===== src/rtl/memory_stage_pkg.sv =====
// Shared definitions for the memory pipeline stage: opcode encoding,
// register-write decode and FSM state encoding.
package memory_stage_pkg;

  typedef enum logic [3:0] {
    OP_NOP    = 4'h0,
    OP_SUB    = 4'h1,
    OP_ADD    = 4'h2,
    OP_ADDI   = 4'h3,
    OP_SHLLI  = 4'h4,
    OP_SHRLI  = 4'h5,
    OP_JUMP   = 4'h6,
    OP_JUMPL  = 4'h7,
    OP_JUMPG  = 4'h8,
    OP_JUMPE  = 4'h9,
    OP_JUMPNE = 4'hA,
    OP_CMP    = 4'hB,
    OP_LOAD   = 4'hC,
    OP_LOADI  = 4'hD,
    OP_STORE  = 4'hE,
    OP_MOV    = 4'hF
  } opcode_e;

  typedef enum logic {
    ST_IDLE   = 1'b0,
    ST_ACCESS = 1'b1
  } state_e;

  // LOAD is excluded: it only writes once the memory access completes.
  function automatic logic writes_reg(input logic [3:0] op);
    case (op)
      OP_SUB, OP_ADD, OP_ADDI, OP_SHLLI, OP_SHRLI, OP_LOADI, OP_MOV:
        writes_reg = 1'b1;
      default:
        writes_reg = 1'b0;
    endcase
  endfunction

endpackage


===== src/rtl/memory_stage_timeout.sv =====
// Access-timeout counter: synchronous clear/load, count enable and a
// terminal-count flag when the count reaches TIMEOUT_CYCLES-1.
module mem_timeout_counter #(
  parameter int TIMEOUT_CYCLES = 15,
  parameter int CNT_W = (TIMEOUT_CYCLES > 1) ? $clog2(TIMEOUT_CYCLES) : 1
) (
  input  logic             clk,
  input  logic             reset,
  input  logic             clear,
  input  logic             load,
  input  logic [CNT_W-1:0] load_value,
  input  logic             count_en,
  output logic [CNT_W-1:0] count,
  output logic             terminal
);

  always_ff @(posedge clk) begin
    if (reset || clear) begin
      count <= '0;
    end else if (load) begin
      count <= load_value;
    end else if (count_en && !terminal) begin
      count <= count + 1'b1;
    end
  end

  assign terminal = (count == CNT_W'(TIMEOUT_CYCLES - 1));

endmodule


===== src/rtl/memory_stage.sv =====
// Memory pipeline stage: non-memory ops pass through to write-back in one
// cycle; LOAD/STORE run a req/ack transaction with stall and timeout abort.
module memory_stage
  import memory_stage_pkg::*;
#(
  parameter int DATA_W         = 16,
  parameter int ADDR_W         = 16,
  parameter int TIMEOUT_CYCLES = 15
) (
  input  logic              clk,
  input  logic              reset,
  input  logic [4:0]        control_in,
  input  logic [DATA_W-1:0] result_in,
  input  logic [DATA_W-1:0] store_data_in,
  input  logic [4:0]        dest_index_in,
  output logic              mem_req,
  output logic              mem_we,
  output logic [ADDR_W-1:0] mem_addr,
  output logic [DATA_W-1:0] mem_wdata,
  input  logic              mem_ack,
  input  logic [DATA_W-1:0] mem_rdata,
  output logic              stall,
  output logic [DATA_W-1:0] wb_data,
  output logic [4:0]        wb_dest_index,
  output logic              wb_write_en,
  output logic [4:0]        control_out,
  output logic              mem_error
);

  localparam int CNT_W = (TIMEOUT_CYCLES > 1) ? $clog2(TIMEOUT_CYCLES) : 1;

  state_e           state, state_next;
  logic [3:0]       op;
  logic             is_mem_op;
  logic             cnt_clear;
  logic             cnt_en;
  logic             cnt_terminal;
  logic [CNT_W-1:0] cnt_value;
  logic [4:0]       cap_control;
  logic [4:0]       cap_dest;

  assign op        = control_in[3:0];
  assign is_mem_op = (op == OP_LOAD) || (op == OP_STORE);

  mem_timeout_counter #(
    .TIMEOUT_CYCLES (TIMEOUT_CYCLES),
    .CNT_W          (CNT_W)
  ) u_timeout (
    .clk        (clk),
    .reset      (reset),
    .clear      (cnt_clear),
    .load       (1'b0),
    .load_value ('0),
    .count_en   (cnt_en),
    .count      (cnt_value),
    .terminal   (cnt_terminal)
  );

  always_ff @(posedge clk) begin
    if (reset) begin
      state <= ST_IDLE;
    end else begin
      state <= state_next;
    end
  end

  // An ack in the same cycle as terminal count wins over the timeout.
  always_comb begin
    state_next = state;
    stall      = 1'b0;
    cnt_clear  = 1'b0;
    cnt_en     = 1'b0;
    case (state)
      ST_IDLE: begin
        if (is_mem_op) begin
          stall      = 1'b1;
          cnt_clear  = 1'b1;
          state_next = ST_ACCESS;
        end
      end
      ST_ACCESS: begin
        if (mem_ack || cnt_terminal) begin
          state_next = ST_IDLE;
        end else begin
          stall  = 1'b1;
          cnt_en = 1'b1;
        end
      end
      default: state_next = ST_IDLE;
    endcase
  end

  always_ff @(posedge clk) begin
    if (reset) begin
      mem_req       <= 1'b0;
      mem_we        <= 1'b0;
      mem_addr      <= '0;
      mem_wdata     <= '0;
      wb_data       <= '0;
      wb_dest_index <= '0;
      wb_write_en   <= 1'b0;
      control_out   <= '0;
      mem_error     <= 1'b0;
      cap_control   <= '0;
      cap_dest      <= '0;
    end else begin
      case (state)
        ST_IDLE: begin
          if (is_mem_op) begin
            mem_req     <= 1'b1;
            mem_we      <= (op == OP_STORE);
            mem_addr    <= result_in[ADDR_W-1:0];
            mem_wdata   <= store_data_in;
            cap_control <= control_in;
            cap_dest    <= dest_index_in;
            wb_write_en <= 1'b0;
            control_out <= '0;
          end else begin
            wb_data       <= result_in;
            wb_dest_index <= dest_index_in;
            wb_write_en   <= writes_reg(op);
            control_out   <= control_in;
          end
        end
        ST_ACCESS: begin
          if (mem_ack) begin
            mem_req       <= 1'b0;
            mem_we        <= 1'b0;
            control_out   <= cap_control;
            wb_dest_index <= cap_dest;
            if (cap_control[3:0] == OP_LOAD) begin
              wb_data     <= mem_rdata;
              wb_write_en <= 1'b1;
            end else begin
              wb_write_en <= 1'b0;
            end
          end else if (cnt_terminal) begin
            mem_req     <= 1'b0;
            mem_we      <= 1'b0;
            mem_error   <= 1'b1;
            wb_write_en <= 1'b0;
            control_out <= '0;
          end else begin
            wb_write_en <= 1'b0;
            control_out <= '0;
          end
        end
        default: begin
          mem_req     <= 1'b0;
          mem_we      <= 1'b0;
          wb_write_en <= 1'b0;
          control_out <= '0;
        end
      endcase
    end
  end

endmodule


===== config.mk =====
export PLATFORM = asap7
export DESIGN_NAME = memory_stage
export DESIGN_NICKNAME = d
export VERILOG_FILES = /design/src/rtl/memory_stage_pkg.sv /design/src/rtl/memory_stage_timeout.sv /design/src/rtl/memory_stage.sv
export SDC_FILE = /design/constraint.sdc
export NUM_CORES = 1
export LEC_CHECK = 0
export BUFFER_PORTS_ARGS = -buffer_cell BUFx4_ASAP7_75t_R
export CAP_MARGIN = 20
export CORE_ASPECT_RATIO = 0.8
export CORE_UTILIZATION = 52
export CORNER = WC
export CTS_CLUSTER_SIZE = 25
export DETAILED_ROUTE_END_ITERATION = 10
export MAX_ROUTING_LAYER = M5
export PLACE_DENSITY = 0.84
export SYNTH_ARGS = -nofsm -noshare
export SYNTH_HDL_FRONTEND = slang
export SYNTH_HIERARCHICAL = 1
export SYNTH_MINIMUM_KEEP_SIZE = 0
export SYNTH_SLANG_ARGS = --single-unit

===== constraint.sdc =====
# times in ps, capacitances in fF
create_clock -name clk -period 1100 [get_ports clk]
set_input_delay 275 -clock clk [delete_from_list [all_inputs] [get_ports clk]]
set_output_delay 275 -clock clk [all_outputs]
set_load 2 [all_outputs]

===== asap7_excerpts/config.mk =====
# Some lines of asap7/config.mk
# A value set with ?= is a default, which the design's own settings replace.
export DONT_USE_CELLS          = *x1p*_ASAP7* *xp*_ASAP7*
export DONT_USE_CELLS          += SDF* ICG*
export PLACE_DENSITY ?= 0.60
export MIN_ROUTING_LAYER       ?= M2
export MIN_CLK_ROUTING_LAYER   ?= M4
export MAX_ROUTING_LAYER       ?= M7

===== asap7_excerpts/tech.lef =====
# Some lines of asap7/lef/asap7_tech_1x_201209.lef
LAYER M2
  TYPE ROUTING ;
  DIRECTION HORIZONTAL ;
  WIDTH 0.018 ;
  PITCH 0.045 0.036 ;
END M2
LAYER M3
  TYPE ROUTING ;
  DIRECTION VERTICAL ;
  PITCH 0.036 ;
  WIDTH 0.018 ;
END M3
LAYER M4
  TYPE ROUTING ;
  DIRECTION HORIZONTAL ;
  PITCH 0.048 ;
  WIDTH 0.024 ;
END M4
LAYER M5
  TYPE ROUTING ;
  DIRECTION VERTICAL ;
  PITCH 0.048 ;
  WIDTH 0.024 ;
END M5
LAYER M6
  TYPE ROUTING ;
  DIRECTION HORIZONTAL ;
  PITCH 0.064 ;
  WIDTH 0.032 ;
END M6
LAYER M7
  TYPE ROUTING ;
  DIRECTION VERTICAL ;
  PITCH 0.064 ;
  WIDTH 0.032 ;
  TYPE ROUTING ;
  DIRECTION VERTICAL ;
END M7
# Some lines of asap7/lef/asap7sc7p5t_28_R_1x_220121a.lef
SITE asap7sc7p5t
  CLASS CORE ;
  SIZE 0.054 BY 0.270 ;
END asap7sc7p5t

===== asap7_excerpts/setRC.tcl =====
# Some lines of asap7/setRC.tcl
# kohm/um and fF/um, for estimates until the routed wires are extracted.
set_layer_rc -layer M2 -resistance 4.62311E-02 -capacitance 1.84542E-01
set_layer_rc -layer M3 -resistance 3.63251E-02 -capacitance 1.53955E-01
set_layer_rc -layer M4 -resistance 2.03083E-02 -capacitance 1.89434E-01
set_layer_rc -layer M5 -resistance 1.93005E-02 -capacitance 1.71593E-01
set_layer_rc -layer M6 -resistance 1.18619E-02 -capacitance 1.76146E-01
set_layer_rc -layer M7 -resistance 1.25311E-02 -capacitance 1.47030E-01
set_wire_rc -signal -resistance 3.23151E-02 -capacitance 1.73323E-01
set_wire_rc -clock -resistance 5.13971E-02 -capacitance 1.44549E-01

===== asap7_excerpts/cells.lib =====
/* An excerpt, not the whole library; the values are those that the flow read. It holds, for a
   selection of cell families, the type with the most total area after synthesis of the first run.
   It also covers part of the worst setup path after layout of the first run. Some of that path's
   arcs have their delay table, with only the index points near the path's slews and loads. Further
   tables are examples, with their first few index points only. All files have the units and
   conditions of the first. Everything else is left out. */
/* asap7/lib/NLDM/asap7sc7p5t_INVBUF_RVT_SS_nldm_220122.lib.gz */
library (asap7sc7p5t_INVBUF_RVT_SS_nldm_211120) {
  delay_model : table_lookup;
  capacitive_load_unit (1,ff);
  leakage_power_unit : "1pW";
  time_unit : "1ps";
  voltage_unit : "1V";
  nom_temperature : 100;
  nom_voltage : 0.63;
  operating_conditions (PVT_0P63V_100C) {
    process : 1;
    temperature : 100;
    voltage : 0.63;
  }
  lu_table_template (delay_template_7x7_x1) {
    variable_1 : input_net_transition;
    variable_2 : total_output_net_capacitance;
  }
  cell (BUFx2_ASAP7_75t_R) {
    area : 0.0729;
    leakage_power () {
      value : 1885.9;
    }
    pin (Y) {
      direction : output;
      function : "A";
    }
    pin (A) {
      direction : input;
      capacitance : 0.5065;
    }
  }
  cell (BUFx4_ASAP7_75t_R) {
    area : 0.10206;
    pin (Y) {
      direction : output;
      function : "A";
      timing () {
        related_pin : "A";
        timing_sense : positive_unate;
        timing_type : combinational;
        cell_rise (delay_template_7x7_x1) {
          index_1 ("20, 40");
          index_2 ("2.88, 5.76, 11.52");
          values ( \
            "38.878, 44.8562, 55.1494", \
            "46.5593, 52.5005, 62.7893" \
          );
        }
      }
    }
    pin (A) {
      direction : input;
      capacitance : 0.511385;
    }
  }
  cell (INVx1_ASAP7_75t_R) {
    area : 0.04374;
    leakage_power () {
      value : 707.158;
    }
    pin (Y) {
      direction : output;
      function : "!A";
    }
    pin (A) {
      direction : input;
      capacitance : 0.578766;
    }
  }
  cell (INVx2_ASAP7_75t_R) {
    area : 0.05832;
    pin (Y) {
      direction : output;
      function : "!A";
      timing () {
        related_pin : "A";
        timing_sense : negative_unate;
        timing_type : combinational;
        cell_fall (delay_template_7x7_x1) {
          index_1 ("80, 160, 320");
          index_2 ("11.52, 23.04, 46.08");
          values ( \
            "60.842, 88.9141, 143.928", \
            "84.1483, 119.386, 175.811", \
            "115.708, 165.692, 236.708" \
          );
        }
      }
    }
    pin (A) {
      direction : input;
      capacitance : 1.10936;
    }
  }
}
/* asap7/lib/NLDM/asap7sc7p5t_OA_RVT_SS_nldm_211120.lib.gz */
library (asap7sc7p5t_OA_RVT_SS_nldm_211120) {
  power_lut_template (power_template_7x7_x1) {
    variable_1 : input_transition_time;
    variable_2 : total_output_net_capacitance;
  }
  cell (OA211x2_ASAP7_75t_R) {
    area : 0.11664;
    leakage_power () {
      value : 2244.72;
    }
    pin (Y) {
      direction : output;
      function : "(A1 * B * C) + (A2 * B * C)";
      internal_power () {
        related_pin : "C";
        when : "(!A1 * A2 * B)";
        rise_power (power_template_7x7_x1) {
          index_1 ("5, 10");
          index_2 ("1.44, 2.88, 5.76");
          values ( \
            "0.144204, 0.147983, 0.153356", \
            "0.143526, 0.147316, 0.152739" \
          );
        }
      }
    }
    pin (A1) {
      direction : input;
      capacitance : 0.452518;
    }
    pin (A2) {
      direction : input;
      capacitance : 0.481403;
    }
    pin (B) {
      direction : input;
      capacitance : 0.364942;
    }
    pin (C) {
      direction : input;
      capacitance : 0.375156;
    }
  }
}
/* asap7/lib/NLDM/asap7sc7p5t_SEQ_RVT_SS_nldm_220123.lib */
library (asap7sc7p5t_SEQ_RVT_SS_nldm_220123) {
  lu_table_template (delay_template_7x7) {
    variable_1 : input_net_transition;
    variable_2 : total_output_net_capacitance;
  }
  power_lut_template (passive_power_template_7x1) {
    variable_1 : input_transition_time;
  }
  cell (DFFHQNx1_ASAP7_75t_R) {
    area : 0.2916;
    leakage_power () {
      value : 3148.24;
    }
    pin (QN) {
      direction : output;
      function : "IQN";
    }
    pin (CLK) {
      direction : input;
      capacitance : 0.446638;
      internal_power () {
        when : "(!D * !QN)";
        fall_power (passive_power_template_7x1) {
          index_1 ("5, 10, 20");
          values ( \
            "0.451302, 0.449199, 0.445102" \
          );
        }
      }
    }
    pin (D) {
      direction : input;
      capacitance : 0.524726;
    }
    ff (IQN,IQNN) {
      clocked_on : "CLK";
      next_state : "!D";
    }
  }
  cell (DFFHQNx2_ASAP7_75t_R) {
    area : 0.30618;
    pin (QN) {
      direction : output;
      function : "IQN";
      timing () {
        related_pin : "CLK";
        timing_sense : non_unate;
        timing_type : rising_edge;
        cell_rise (delay_template_7x7) {
          index_1 ("10, 20, 40");
          index_2 ("11.52, 23.04, 46.08");
          values ( \
            "126.055, 165.297, 239.879", \
            "129.742, 168.996, 243.565", \
            "136.535, 175.774, 250.363" \
          );
        }
      }
    }
    pin (CLK) {
      direction : input;
      capacitance : 0.44817;
    }
    pin (D) {
      direction : input;
      capacitance : 0.52508;
    }
    ff (IQN,IQNN) {
      clocked_on : "CLK";
      next_state : "!D";
    }
  }
}
/* asap7/lib/NLDM/asap7sc7p5t_SIMPLE_RVT_SS_nldm_211120.lib.gz */
library (asap7sc7p5t_SIMPLE_RVT_SS_nldm_211120) {
  lu_table_template (delay_template_7x7_x1) {
    variable_1 : input_net_transition;
    variable_2 : total_output_net_capacitance;
  }
  cell (NAND2x2_ASAP7_75t_R) {
    area : 0.1458;
    pin (Y) {
      direction : output;
      function : "(!A) + (!B)";
      timing () {
        related_pin : "A";
        timing_sense : negative_unate;
        timing_type : combinational;
        cell_rise (delay_template_7x7_x1) {
          index_1 ("40, 80");
          index_2 ("1.44, 2.88, 5.76");
          values ( \
            "26.9107, 32.4294, 42.0363", \
            "36.1558, 43.7543, 56.1302" \
          );
        }
      }
    }
    pin (A) {
      direction : input;
      capacitance : 1.79122;
    }
    pin (B) {
      direction : input;
      capacitance : 1.91095;
    }
  }
  cell (OR4x1_ASAP7_75t_R) {
    area : 0.10206;
    pin (Y) {
      direction : output;
      function : "(A) + (B) + (C) + (D)";
      timing () {
        related_pin : "A";
        timing_sense : positive_unate;
        timing_type : combinational;
        cell_fall (delay_template_7x7_x1) {
          index_1 ("80, 160");
          index_2 ("0.72, 1.44, 2.88, 5.76");
          values ( \
            "67.2633, 73.7112, 83.9587, 100.724", \
            "81.4114, 87.9599, 98.5347, 115.88" \
          );
        }
      }
    }
    pin (A) {
      direction : input;
      capacitance : 0.553988;
    }
    pin (B) {
      direction : input;
      capacitance : 0.50988;
    }
    pin (C) {
      direction : input;
      capacitance : 0.505853;
    }
    pin (D) {
      direction : input;
      capacitance : 0.524946;
    }
  }
}

* After elaboration in Yosys (flattened, before gate mapping)
Cells that the tools add are included.
** Word-level totals
- Word-level logic and storage cells :: 69
- Output and inout bits :: 63
- Register bits after elaboration :: 77
** Operators by class
- Bitwise operators :: 2
- Multiplexer cells :: 26
- Eq/ne operators :: 16
- Reduce and logical (&&, ||, !) cells :: 11
- Add/sub/neg operators :: 1
** Operators with widths (count)
- 16-bit 2-to-1 mux :: 3
- 16-bit one-hot mux with 2 select lines :: 1
- 4-bit == test, second input constant :: 6
- 5-bit 2-to-1 mux :: 4
- 5-bit one-hot mux with 2 select lines :: 2
- 1-bit 2-to-1 mux :: 12
- 4-bit by 2-bit == test with 1-bit output, second input constant :: 2
- 4-bit by 3-bit == test with 1-bit output, second input constant :: 2
- 1-bit one-hot mux with 2 select lines :: 4
- 7-bit OR reduction :: 1
- 2-bit inequality test, second input constant :: 3
- 2-bit AND reduction :: 3
- 3-bit AND reduction :: 2
- 4-bit by 1-bit adder with 4-bit output, second input constant :: 1
- 4-bit by 1-bit == test with 1-bit output, second input constant :: 1
- 1-bit logical OR :: 3
- 3-bit by 2-bit inequality test with 1-bit output, second input constant :: 1
- 2-bit by 1-bit inequality test with 1-bit output, second input constant :: 1
- 1-bit NOT :: 2
- 1-bit logical AND :: 1
- 1-bit zero test :: 1

* Depth between registers and ports, before layout
Gate-level depths: netlist of the first run.
- Depth after elaboration :: 5
- Depth in mapped cells :: 10
- Gate-level depth less buffers :: 9

* Cells and area by module
The synthesis of the first run kept the hierarchy.
** By module, submodules not included
- memory_stage :: cells each 419, instances 1, area each 51.715 µm², seq. area each 21.287 µm²
- mem_timeout_counter :: cells each 34, instances 1, area each 3.980 µm², seq. area each 1.166 µm²

* Worst setup path before layout of the first run
No wires, ideal clock.
- Path kind :: input -> output
- From :: in control_in[3]
- To :: out stall
- Slack :: 351.1 ps
- Path buffers :: 2
- Cell stages on the path :: 5
- Arrival time :: 473.9 ps
- Cell sequence :: INVx1 > OR4x1 > BUFx2 > BUFx3 > NAND2x2
** On the way
- Longest elaborated chain between the ends :: 4
** RTL lines
- start, declared :: RTL line memory_stage.sv:12 : input logic [4:0] control_in,
- 4-bit == test :: RTL line memory_stage.sv:43 : assign is_mem_op = (op == OP_LOAD) || (op == OP_STORE);
- 1-bit logical OR (*) :: RTL line memory_stage.sv:43
- 1-bit 2-to-1 mux (*) :: RTL line memory_stage.sv:75 : if (is_mem_op) begin
- 1-bit one-hot mux with 2 select lines (*) :: RTL line memory_stage.sv:73 : case (state)
- end, declared :: RTL line memory_stage.sv:22 : output logic stall,
Every way passes the cells marked *; elsewhere a longest branch is shown, timed or not.

* Final worst setup path of the first run
- From :: reg state
- To :: out stall
** On the way
- Longest elaborated chain between the ends :: 2
** RTL lines
- start, declared :: RTL line memory_stage.sv:32 : state_e state, state_next;
- start signal, assigned :: RTL line memory_stage.sv:63 : state <= state_next;
- 1-bit NOT (no line)
- 1-bit one-hot mux with 2 select lines (*) :: RTL line memory_stage.sv:73
Marked as above.

* The excerpt's cells in the synthesized netlist of the first run
** Cells by type
- DFFHQNx1 :: count 77, area 22.453 µm²
- OA211x2 :: count 58, area 6.765 µm²
- BUFx2 :: count 46, area 3.353 µm²
- INVx1 :: count 76, area 3.324 µm²
- NAND2x2 :: count 2, area 0.292 µm²
- INVx2 :: count 4, area 0.233 µm²
- OR4x1 :: count 2, area 0.204 µm²
- other types (19) :: count 188, area 19.071 µm²
- total :: count 453, area 55.696 µm²

* Cell delays on the worst setup path of the routed design of the first run
Extracted parasitics: loads include the wires, and delays are computed at the effective capacitance, not at the whole load.
** Start of the path
- Path kind :: register -> output
- Clock arrival at the launching flip-flop :: 91.4 ps
** Arcs
- DFFHQNx2 :: arc CLK to QN, edges rise to rise, wire delay to the input 0.0 ps, slew at the input 35.7 ps, fanout 34, load capacitance 24.78 fF, cell delay 176.1 ps
- INVx2 :: arc A to Y, edges rise to fall, wire delay to the input 10.3 ps, slew at the input 206.7 ps, fanout 19, load capacitance 13.39 fF, cell delay 99.1 ps
- OR4x1 :: arc A to Y, edges fall to fall, wire delay to the input 1.2 ps, slew at the input 116.6 ps, fanout 2, load capacitance 2.49 fF, cell delay 87.8 ps
- NAND2x2 :: arc A to Y, edges fall to rise, wire delay to the input 0.1 ps, slew at the input 43.1 ps, fanout 2, load capacitance 1.30 fF, cell delay 27.0 ps
- BUFx4 :: arc A to Y, edges rise to rise, wire delay to the input 0.2 ps, slew at the input 27.1 ps, fanout 1, load capacitance 2.22 fF, cell delay 40.2 ps
** At the end point
- Arrival time :: 533.5 ps
- Required time :: 825.0 ps
- Slack :: 291.5 ps

==> impl_summary.md, run 1 <==
Run status
The flow ran to the end, and the final reports show no timing, DRC or antenna violations.

Logic synthesis
The share of flip-flops with an asynchronous set or reset is 0%. In the post-synthesis netlist, the cell with the most instances is DFFHQNx1_ASAP7_75t_R. By count the netlist is led by 77 x DFFHQNx1_ASAP7_75t_R, 76 x INVx1_ASAP7_75t_R, 58 x OA211x2_ASAP7_75t_R. The dominant cell type by area after synthesis is DFFHQNx1_ASAP7_75t_R.

The distinct cell type count of the synthesized netlist is 26. The total number of yosys warnings is 33. The post-synthesis cell area is 55.7 um2.

The average instance in the mapped netlist occupies 0.123 um2. Ranked by total cell area, the synthesized netlist is headed by DFFHQNx1_ASAP7_75t_R 40%, OA211x2_ASAP7_75t_R 12%, BUFx2_ASAP7_75t_R 6.0%, INVx1_ASAP7_75t_R 6.0%, OR2x2_ASAP7_75t_R 5.2%. The post-synthesis sequential element count is 77. The most used flip-flop cell after synthesis is DFFHQNx1_ASAP7_75t_R. Summed over its instances, the top area cell type makes up 40.3% of the synthesized netlist area. The post-synthesis cell count is 453. Sequential elements use 40.3% of the synthesized area.

STA
The routed design could run at a clock period as short as 809 ps. The minimum hold slack is 89.5 ps. Setup repair after global routing left no endpoint under its margin.

The number of slew-limit violations in the final report is 0. For the pin with the worst max-slew slack, the measured transition is 296 ps. For this run, the top clock speed supported by timing is 1240 MHz. The headroom to the max-slew limit is 7.51%.

The total negative slack for setup checks is 0 ps. After layout, the worst setup slack is 291 ps. The worst-case clock skew is 5.17 ps.

The hold violation total from the final report is 0. In the finished design, the share of the clock period the worst path needs comes to 73.5%. Setup violations remaining at the end of the flow were counted as 0.

Die
The initialized floorplan defines 33 standard-cell rows. The die covers 153 um2. The vertical extent of the die is 11.3 um. The initial core utilization is 54.3%. The horizontal die dimension is 13.6 um. The number of placed I/O pins is 124. The floorplan step defined a core boundary enclosing 102 um2.

Cells and area
Fill cells in the final layout number 561. Cells with a size suffix above 1 make up 54.4% of the layout. After routing the design area is 65.0 um2.

The antenna diode count is 0. The net total in the final layout is 574. In the final layout, the multi-input gates occupy 22.0 um2. The growth of design area from synthesis to finish is 16.7%. Registers take 22.5 um2.

Place
The worst slack at placement is 298 ps. The count of buffers inserted at the top-level ports is 123. The post-placement cell area is 63.2 um2.

The post-detailed-placement half-perimeter wirelength is 826 um. The final weighted congestion of routability-driven global placement is 0.622.

Clock tree
The H-tree was split into 3 levels. The buffers inserted during post-CTS setup optimization is 0. After clock tree synthesis, the clock-pin slew on the worst setup and hold paths is 36 ps. The clock tree from TritonCTS is done.

The maximum clock insertion buffer count is 2. The count of hold-fix buffers inserted at cts is 0. Clock tree synthesis found a total of 77 sinks. The number of clock buffers added by TritonCTS is 9. The clock insertion delay at the later pin of the skew report is 91 ps. Once the clock tree was built, the resizer swapped 0 gates to a different size. The root cell of the clock tree is BUFx4_ASAP7_75t_R.

Power and ir drop
The power density relative to cell area is 2230 mW/mm2. The worst-case IR drop observed on VDD is 854 uV. The static leakage is 918 nW.

Setup path
The startpoint of the worst-slack reg-to-reg timing path is state. The worst setup path is captured at an output port. Traced cell by cell, the critical path runs through INVx2 -> OR4x1 -> NAND2x2 -> BUFx4. In this run the worst setup path terminates at stall.

The startpoint type of the worst setup path is a register. The slowest stage cell on the critical path is DFFHQNx2_ASAP7_75t_R. The longest individual stage delay on the worst path is 176 ps. For the worst flop-to-flop path, the logic depth is 6. Across all register-to-register paths, the minimum setup slack is 331 ps.

The worst setup path startpoint is state. The capture point of the worst reg-to-reg path is u_timeout/count[0]. The highest fanout seen on the critical path is 34. For the worst setup path, the data required time is 825 ps. The critical path class is register to output port. The data arrival time of the worst path is 534 ps.

Global route
The global-route usage over all layers is 11.9%. The largest net degree at the start of global routing is 67. The M3 track utilization from global routing is 17.0%.

The highest-utilization routing layer at the global route stage is M2. The M4 layer usage reported by global route is 3.76%. The number of global-route vias before repair is 3,761. The overall overflow remaining after global route is 0. The routing usage on M2 is 20.0%. The first global-routing pass estimated 1750 um of wire.

Drt
In this run the remaining antenna-violating nets after routing total 0. The first TritonRoute pass finished after 4 iterations. After detailed routing, the average wire length per cell comes to 1.90 um. The average via count per standard cell is 6.70.

For this block, the routed nets add up to 1110 um of wire. Summing over every cut layer, the via total after detailed routing is 3,913. For this run, design rule violations remaining after detail routing come to 0. In this run, the number of DRC markers left after iteration 0 of detailed routing was 111.

Min path
In this run the worst hold path is classified as register to register.

Flow run
The tool flagged a number of max-cap violations equal to 0.
logic make-up after synthesis:
| family | after synthesis | synth area share [%] |
|---|---|---|
| compound gates | 112 | 23.7 |
| buf+inv | 165 | 20.1 |
| simple gates | 98 | 15.8 |
| flops | 77 | 40.3 |
| other cells | 1 | 0.0785 |
state kept, by name, indices dropped and copies added, names as in the netlist, 4 cells and up:
register and cells:
cap_dest 5, cap_control 5, mem_addr 16, mem_wdata 16, control_out 5, u_timeout/count 4, wb_dest_index 5, wb_data 16
layout make-up:
class	instances	share of cell area, %
Clock inverter	4	0.493
Timing Repair Buffer	125	19.6
Sequential cell	77	34.6
Clock buffer	12	2.35
Tap cell	66	2.96
Inverter	81	5.63
Multi-Input combinational cell	210	33.8
Tie cell	9	0.606
power by group:
part	internal (mW)	switching [mW]
Clock	0.0218	0.0224
Combinational	0.0165	0.0116
Sequential	0.0699	0.00193
critical path, delay by kind of cell (launching register included):
kind,cells,cell delay [ps]
buffers and inverters,2,139
DFF,1,176
and+or+nand+nor,2,115
per-stage QoR:
stage,power [mW],std cells,util (%)
after floorplan,0.0958,461,-
after global placement,0.103,568,61.6
after detailed placement,0.103,568,61.6
after CTS,0.146,584,63.4
after global routing,0.149,584,63.4
final,0.145,584,63.4
how the worst min path moves through the flow:
stage | startpoint | end | slack, ps | cells past startpoint
2_1_floorplan | cap_control[2] | cap_control[2] | 85 | 1
3_3_place_gp | cap_control[2] | cap_control[2] | 89 | 1
3_5_place_dp | cap_control[3] | cap_control[3] | 89 | 1
4_1_cts | cap_control[3] | cap_control[3] | 89 | 1
5_1_grt | cap_control[3] | cap_control[3] | 93 | 1
6_report | cap_control[3] | cap_control[3] | 89 | 1
per-layer routing:
| layer | vias to the layer above | routed length [um] | share of wire [%] |
|---|---|---|---|
| M5 | 0 | 68 | 6.1 |
| M6 | 0 | 0 | 0 |
| M4 | 82 | 123 | 11 |
| M3 | 273 | 498 | 45 |
| M1 | 1539 | - | - |
| M2 | 2019 | 418 | 38 |
| M7 | - | 0 | 0 |
cells in the final DEF, fill, tap and decap left out, drive strengths merged:
cell type / n
AND3: 8
AO21: 14
OA211: 58
OR2: 33
AOI21: 7
NAND2: 13
DFFHQN: 77
AND2: 26
NOR2: 8
OR3: 5
AO221: 16
INV: 85
OA21: 12
OR4: 3
AO31: 1
TIELO: 9
OR5: 2
OAI22: 4
BUF: 137
(Power assumes the default switching activity.)
==> run 2, diff against run 1 <==
Settings changed: ABC_AREA set to 1, CORE_UTILIZATION 52 to 49, PLACE_DENSITY 0.84 to 0.83.
Clock period 1100 ps to 740 ps, I/O delays scaled along.
==> impl_summary.md, run 2 <==
Setup path
The worst path required time came to 555 ps (was 825 ps). The startpoint type of the worst setup path is a register (unchanged). The worst reg-to-reg path cell count came to 6 (unchanged). The critical path class was register to output port (unchanged). The endpoint class of the critical path is an output port (unchanged). The data arrival time of the worst path is 441 ps (was 534 ps). The highest fanout seen on the critical path came to 6 (was 34).

Clock tree
The clock tree from TritonCTS was done (unchanged). The maximum clock insertion buffer count is 2 (unchanged). The post-CTS clock slew at the launch and capture registers of the worst setup and hold paths is 34 ps (was 36 ps). The number of clock sinks is 77 (unchanged). The buffers inserted during post-CTS setup optimization is 0 (unchanged).

The level count of the clock H-tree is 3 (unchanged). The number of gates given a new drive strength after cts came to 0 (unchanged). The count of hold-fix buffers inserted at cts is 0 (unchanged). The clock insertion delay at the later pin of the skew report is 92 ps (was 91 ps). The root cell of the clock tree is BUFx4_ASAP7_75t_R (unchanged). The number of buffers added by the clock tree synthesis step is 9 (unchanged).

Min path
The depth of the worst hold-timing path was 1 (unchanged). The kind of path behind the tightest hold check is register to register (unchanged).

Drt
The average wire per cell in the routed design came to 1.69 um (was 1.90 um). The average via count per standard cell is 6.10 (was 6.70). The routed via count is 3,901 (was 3,913). The routed wire length on M4 came to 139 um (was 123 um). The post-detailed-route count of antenna-violating nets is 0 (unchanged). The length of routed wiring on M2 is 417 um (was 418 um). The number of detailed-route iterations in the first pass is 3 (was 4). The highest metal layer with signal wires is M5 (unchanged).

The wire length after detailed routing was 1080 um (was 1110 um). The DRC violation count after routing is 0 (unchanged). The DRC violation total after the first TritonRoute iteration came to 32 (was 111). The wire length on M3 is 462 um (was 498 um).

Power and ir drop
The power density relative to cell area was 3030 mW/mm2 (was 2230 mW/mm2). The total power draw is 219 uW (was 145 uW). The static leakage is 933 nW (was 918 nW).

The highest ir drop seen on vdd is 959 uV (was 854 uV).

Place
The cell count after placement is 623 (was 568). The count of buffers inserted at the top-level ports is 123 (unchanged). The final weighted congestion of routability-driven global placement is 0.614 (was 0.622). The post-detailed-placement half-perimeter wirelength came to 864 um (was 826 um). The post-placement cell area is 70.7 um2 (was 63.2 um2).

Logic synthesis
The fraction of the yosys area taken by sequential cells is 38.5% (was 40.3%). The distinct cell type count of the synthesized netlist is 29 (was 26). The post-synthesis cell count is 447 (was 453).

Top area cells in the synthesized netlist: DFFHQNx1_ASAP7_75t_R 39%, AOI21x1_ASAP7_75t_R 14%, OAI21x1_ASAP7_75t_R 13%, AND2x2_ASAP7_75t_R 5.7%, INVx1_ASAP7_75t_R 5.5% (was DFFHQNx1_ASAP7_75t_R 40%, OA211x2_ASAP7_75t_R 12%, BUFx2_ASAP7_75t_R 6.0%, INVx1_ASAP7_75t_R 6.0%, OR2x2_ASAP7_75t_R 5.2%). Commonest cells post-synth: 77 x DFFHQNx1_ASAP7_75t_R, 73 x INVx1_ASAP7_75t_R, 69 x AOI21x1_ASAP7_75t_R (was 77 x DFFHQNx1_ASAP7_75t_R, 76 x INVx1_ASAP7_75t_R, 58 x OA211x2_ASAP7_75t_R). The dominant cell type by area after synthesis is DFFHQNx1_ASAP7_75t_R (unchanged). The mean cell area of the mapped netlist came to 0.130 um2 (was 0.123 um2). The most common flop cell mapped by yosys was DFFHQNx1_ASAP7_75t_R (unchanged). The cell with the most instances after synthesis is DFFHQNx1_ASAP7_75t_R (unchanged). The share of flip-flops with an asynchronous set or reset is 0% (unchanged). The share of the synthesized area in the top cell type was 38.5% (was 40.3%). The post-synthesis cell area is 58.3 um2 (was 55.7 um2).

The total number of yosys warnings is 33 (unchanged). The post-synthesis sequential element count came to 77 (unchanged).

Cells and area
Commonest cells after routing, fill and taps aside: 132 x BUFx4_ASAP7_75t_R, 76 x DFFHQNx1_ASAP7_75t_R, 73 x INVx1_ASAP7_75t_R, 69 x AOI21x1_ASAP7_75t_R, 64 x OAI21x1_ASAP7_75t_R (was 132 x BUFx4_ASAP7_75t_R, 76 x DFFHQNx1_ASAP7_75t_R, 75 x INVx1_ASAP7_75t_R, 58 x OA211x2_ASAP7_75t_R, 33 x OR2x2_ASAP7_75t_R). The count of placed standard cells in the final layout, fillers left out came to 639 (was 584). The layout cell share with drive strength beyond 1 is 40.6% (was 54.4%).

The growth of design area from synthesis to finish is 23.9% (was 16.7%). The net total in the final layout came to 625 (was 574). Largest registers: mem_addr (16), mem_wdata (16), wb_data (16) (unchanged).

The post-layout instance area is 72.2 um2 (was 65.0 um2). The filler cell count is 608 (was 561). The antenna diode count came to 0 (unchanged). The most frequent standard cell in the layout excluding fill and tap cells is BUFx4_ASAP7_75t_R (unchanged).

Global route
The number of global-route vias before repair is 3,880 (was 3,761). The wire length of the first global-routing pass is 1770 um (was 1750 um). The global-route usage over all layers was 10.9% (was 11.9%). The largest net degree at the start of global routing is 46 (was 67).

The overall overflow remaining after global route came to 0 (unchanged).

STA
Derived from the worst setup path, the maximum achievable clock frequency is 1600 MHz. The total negative slack for setup checks is 0 ps (unchanged). The fraction of the cycle the final worst path needs is 84.6%. The number of slew-limit violations in the final report is 0 (unchanged).

The final setup violation count came to 0 (unchanged). The headroom to the max-slew limit was 22.2% (was 7.51%). The hold violation total from the final report was 0 (unchanged). Unrepaired setup endpoints after global routing: false (unchanged). The worst-case clock skew is 5.53 ps (was 5.17 ps).

The slew at the pin with the worst max-slew slack is 249 ps (was 296 ps). The time the worst path needs with I/O delays and setup is 626 ps.

Die
The area of the placeable core is 115 um2 (was 102 um2). The die footprint is 167 um2 (was 153 um2). The placement row count is 35 (was 33).

The initial core utilization is 50.8% (was 54.3%). The horizontal die dimension came to 14.2 um (was 13.6 um). The vertical extent of the die is 11.8 um (was 11.3 um). The number of placed I/O pins is 124 (unchanged).

Run status
Result of the run: finished, final reports clean (unchanged).

Flow run
The max-capacitance violation count is 0 (unchanged).
## run 2: cell families (layout without fill, tap and decap cells)
group	count (synthesis)	in the layout	synth area share [%]
AOI/OAI and AO/OA	157	157	30.6
buffers and inverters	110	228	11.9
and+or+nand+nor	99	99	18.1
DFF	77	77	38.5
xor gates and xnor gates	3	3	0.850
other	1	5	0.0750
## run 2: metrics by stage
step	worst slack, ps	hold WS, ps	utilization, %
floorplan	261	74.5	-
global placement	171	76.5	61.5
detailed placement	170	77.5	61.5
CTS	107	77.5	62.9
global route	88.1	77.7	62.9
finish	114	76.8	62.9
## run 2: layout make-up
class	instances	area, um2	share of cell area [%]
Sequential cell	77	22.5	31.1
Clock buffer	13	1.34	1.86
Tap cell	70	2.04	2.83
Timing Repair Buffer	131	13.2	18.3
Inverter	81	3.83	5.31
Clock inverter	3	0.219	0.303
Tie cell	5	0.219	0.303
Multi-Input combinational cell	259	28.9	40.0
## run 2: layer usage
layer | global-route usage [%] | vias to the layer above
M4 | 4.91 | 66
M1 | - | 1631
M6 | - | 0
M3 | 15.0 | 209
M2 | 18.5 | 1995
M7 | - | -
M5 | 2.88 | 0
## run 2: path summary, 6_finish.rpt
path,start,slack [ps],endpoint
worst max register to register,state,238,wb_data[7]
worst max-delay path,u_timeout/count[0],114,stall
worst min register to register,cap_dest[2],77,cap_dest[2]
worst min-delay path,cap_dest[2],77,cap_dest[2]
## run 2: critical path, cell delays in order, from the launching register on
cell and delay, ps:
DFFHQNx1_ASAP7_75t_R 147, NAND2x2_ASAP7_75t_R 55, NOR2x2_ASAP7_75t_R 31, INVx1_ASAP7_75t_R 19
NAND2x1_ASAP7_75t_R 25, NAND2x1_ASAP7_75t_R 30, BUFx4_ASAP7_75t_R 42
## run 2: report_power, final
part	leakage, nW	switching [mW]	total [mW]	internal (mW)
Sequential	210	0.00393	0.108	0.104
Combinational	698	0.0265	0.0535	0.0263
Clock	24.6	0.0323	0.0576	0.0252
Total	933	0.0627	0.219	0.155
==> run 3, diff against run 2 <==
Clock period 740 ps to 560 ps, I/O delays scaled along.
==> impl_summary.md, run 3 (synthesized netlist as in run 2, its figures left out) <==
Power and ir drop
The highest ir drop seen on vdd is 1480 uV (was 959 uV). The power density relative to cell area is 4270 mW/mm2 (was 3030 mW/mm2). The total power draw is 313 uW (was 219 uW).

The static leakage was 956 nW (was 933 nW).

Global route
The overall overflow remaining after global route was 0 (unchanged). The highest-utilization routing layer at the global route stage is M2 (unchanged). The largest net degree at the start of global routing is 48 (was 46). The M4 layer usage reported by global route is 5.08% (was 4.91%). The number of global-route vias before repair is 4,019 (was 3,880). The routing usage on M2 is 18.7% (was 18.5%).

The wire length of the first global-routing pass was 1810 um (was 1770 um). The M3 track utilization from global routing is 15.3% (was 15.0%). The global-route usage over all layers is 11.0% (was 10.9%).

STA
Of the available clock period, the critical path in the final layout requires 96.1%. The total negative slack for setup checks is 0 ps (unchanged). The number of slew-limit violations in the final report is 0 (unchanged). The maximum achievable frequency is 1860 MHz. The final setup violation count came to 0 (unchanged).

The slew at the pin with the worst max-slew slack was 261 ps (was 249 ps). The hold violation total from the final report is 0 (unchanged). The worst-case clock skew is 5.11 ps (was 5.53 ps). Unrepaired setup endpoints after global routing: false (unchanged). The worst path in the final design needs a cycle of 538 ps, including I/O delays and setup.

The headroom to the max-slew limit is 18.5% (was 22.2%).

Setup path
The longest individual stage delay on the worst path came to 106 ps (was 147 ps). The endpoint class of the critical path is an output port (unchanged). The worst path required time came to 420 ps (was 555 ps).

The worst setup path startpoint is u_timeout/count[2] (was u_timeout/count[0]). The critical path class is register to output port (unchanged). The most common cell type on the critical path is NAND2x1_ASAP7_75t_R (unchanged). The slack of the worst reg-to-reg path is 123 ps (was 238 ps). The worst reg-to-reg path cell count came to 4 (was 6). The data arrival time of the worst path is 398 ps (was 441 ps).

The startpoint type of the worst setup path was a register (unchanged). The timing endpoint of the critical path is stall (unchanged). The capture point of the worst reg-to-reg path is mem_wdata[11] (was wb_data[7]). The highest fanout seen on the critical path is 4 (was 6). The startpoint of the worst-slack reg-to-reg timing path is state (unchanged). Ordered cell list for the critical path: INVx3 -> NAND2x2 -> NOR2x2 -> INVx1 -> NAND2x1 -> NAND2x1 -> BUFx4 (was NAND2x2 -> NOR2x2 -> INVx1 -> NAND2x1 -> NAND2x1 -> BUFx4). The slowest stage cell on the critical path is DFFHQNx1_ASAP7_75t_R (unchanged).

Place
The count of buffers inserted at the top-level ports was 123 (unchanged). The final weighted congestion of routability-driven global placement came to 0.602 (was 0.614). The post-detailed-placement half-perimeter wirelength is 862 um (was 864 um).

Drt
The wire length after detailed routing is 1080 um (about the same). The routed via count is 3,975 (was 3,901). The post-detailed-route count of antenna-violating nets is 0 (unchanged). The number of detailed-route iterations in the first pass came to 3 (unchanged).

The DRC violation total after the first TritonRoute iteration was 60 (was 32). The DRC violation count after routing was 0 (unchanged). The average via count per standard cell is 6.18 (was 6.10). The average wire per cell in the routed design is 1.68 um (was 1.69 um).

Clock tree
The number of clock sinks is 77 (unchanged). The level count of the clock H-tree is 3 (unchanged). The clock insertion delay at the later pin of the skew report is 91 ps (was 92 ps). The count of hold-fix buffers inserted at cts is 0 (unchanged). The clock tree from TritonCTS is done (unchanged). The root cell of the clock tree is BUFx4_ASAP7_75t_R (unchanged). The post-CTS clock slew at the launch and capture registers of the worst setup and hold paths is 34 ps (about the same). The number of buffers added by the clock tree synthesis step came to 9 (unchanged).

The maximum clock insertion buffer count is 2 (unchanged).

Cells and area
The antenna diode count is 0 (unchanged). The growth of design area from synthesis to finish was 25.6% (was 23.9%). The filler cell count is 587 (was 608). Largest registers: mem_addr (16), mem_wdata (16), wb_data (16) (unchanged). The net total in the final layout is 630 (was 625).

The footprint of the flip-flops and latches was 22.5 um2 (about the same). The total area of multi-input combinational cells is 28.9 um2 (unchanged). The layout cell share with drive strength beyond 1 was 41.2% (was 40.6%).

Commonest cells after routing, fill and taps aside: 132 x BUFx4_ASAP7_75t_R, 75 x DFFHQNx1_ASAP7_75t_R, 73 x INVx1_ASAP7_75t_R, 69 x AOI21x1_ASAP7_75t_R, 64 x OAI21x1_ASAP7_75t_R (was 132 x BUFx4_ASAP7_75t_R, 76 x DFFHQNx1_ASAP7_75t_R, 73 x INVx1_ASAP7_75t_R, 69 x AOI21x1_ASAP7_75t_R, 64 x OAI21x1_ASAP7_75t_R). The most frequent standard cell in the layout excluding fill and tap cells was BUFx4_ASAP7_75t_R (unchanged).

Die
The area of the placeable core is 115 um2 (unchanged). The vertical extent of the die is 11.8 um (unchanged). The die footprint is 167 um2 (unchanged). The initial core utilization is 50.8% (unchanged). The number of placed I/O pins came to 124 (unchanged). The placement row count is 35 (unchanged). The horizontal die dimension came to 14.2 um (unchanged).

Min path
The kind of path behind the tightest hold check is register to register (unchanged).

Flow run
The max-capacitance violation count was 0 (unchanged).

Run status
Result of the run: finished, final reports clean (unchanged).
[run 3: how the worst min path moves through the flow]
| stage | startpoint | to | slack (ps) | cells past startpoint |
|---|---|---|---|---|
| after floorplan | cap_dest[0] | cap_dest[0] | 74 | 1 |
| after global placement | cap_dest[4] | cap_dest[4] | 77 | 1 |
| after detailed placement | cap_dest[4] | cap_dest[4] | 78 | 1 |
| after CTS | cap_dest[4] | cap_dest[4] | 78 | 1 |
| after global routing | cap_dest[4] | cap_dest[4] | 79 | 1 |
| final | cap_dest[4] | cap_dest[4] | 77 | 1 |
[run 3: metal layers]
| metal | vias up | wire (um) |
|---|---|---|
| M7 | - | 0 |
| M1 | 1638 | - |
| M5 | 0 | 49 |
| M6 | 0 | 0 |
| M3 | 217 | 471 |
| M2 | 2056 | 413 |
| M4 | 64 | 147 |
[run 3: repair_timing]
item                       CTS  global route
setup buffers                0             3
setup endpoints to repair    1             1
resized for setup            1             0
[run 3: final cells by class]
cell class / count / share of cell area (%)
clock inverter: 1 / 0.0996
tap: 70 / 2.79
timing repair buffer: 136 / 18.6
sequential: 77 / 30.7
clock buffer: 14 / 2.79
inverter: 81 / 5.24
multi-input combinational: 259 / 39.4
tie: 5 / 0.299
[run 3: critical path, delay by kind of cell, from the launching register on]
kind,cells,cell delay [ps]
and+or+nand+nor,4,108
buffers and inverters,3,93
DFF,1,106
[run 3: stage by stage]
step	util [%]	area [um2]	hold slack (ps)	std cells	setup slack, ps
2_1_floorplan	-	58.5	74.5	451	159
3_3_place_gp	61.7	70.9	76.8	625	61.5
3_5_place_dp	61.7	70.9	77.6	625	56.3
4_1_cts	63.6	73.0	77.7	640	10.6
5_1_grt	63.8	73.2	78.7	643	5.17
6_report	63.8	73.2	77.3	643	22.0
[run 3: power breakdown]
| group | switching, mW | internal, mW |
|---|---|---|
| registers | 0.00456 | 0.137 |
| logic | 0.0359 | 0.0350 |
| clock network | 0.0430 | 0.0560 |
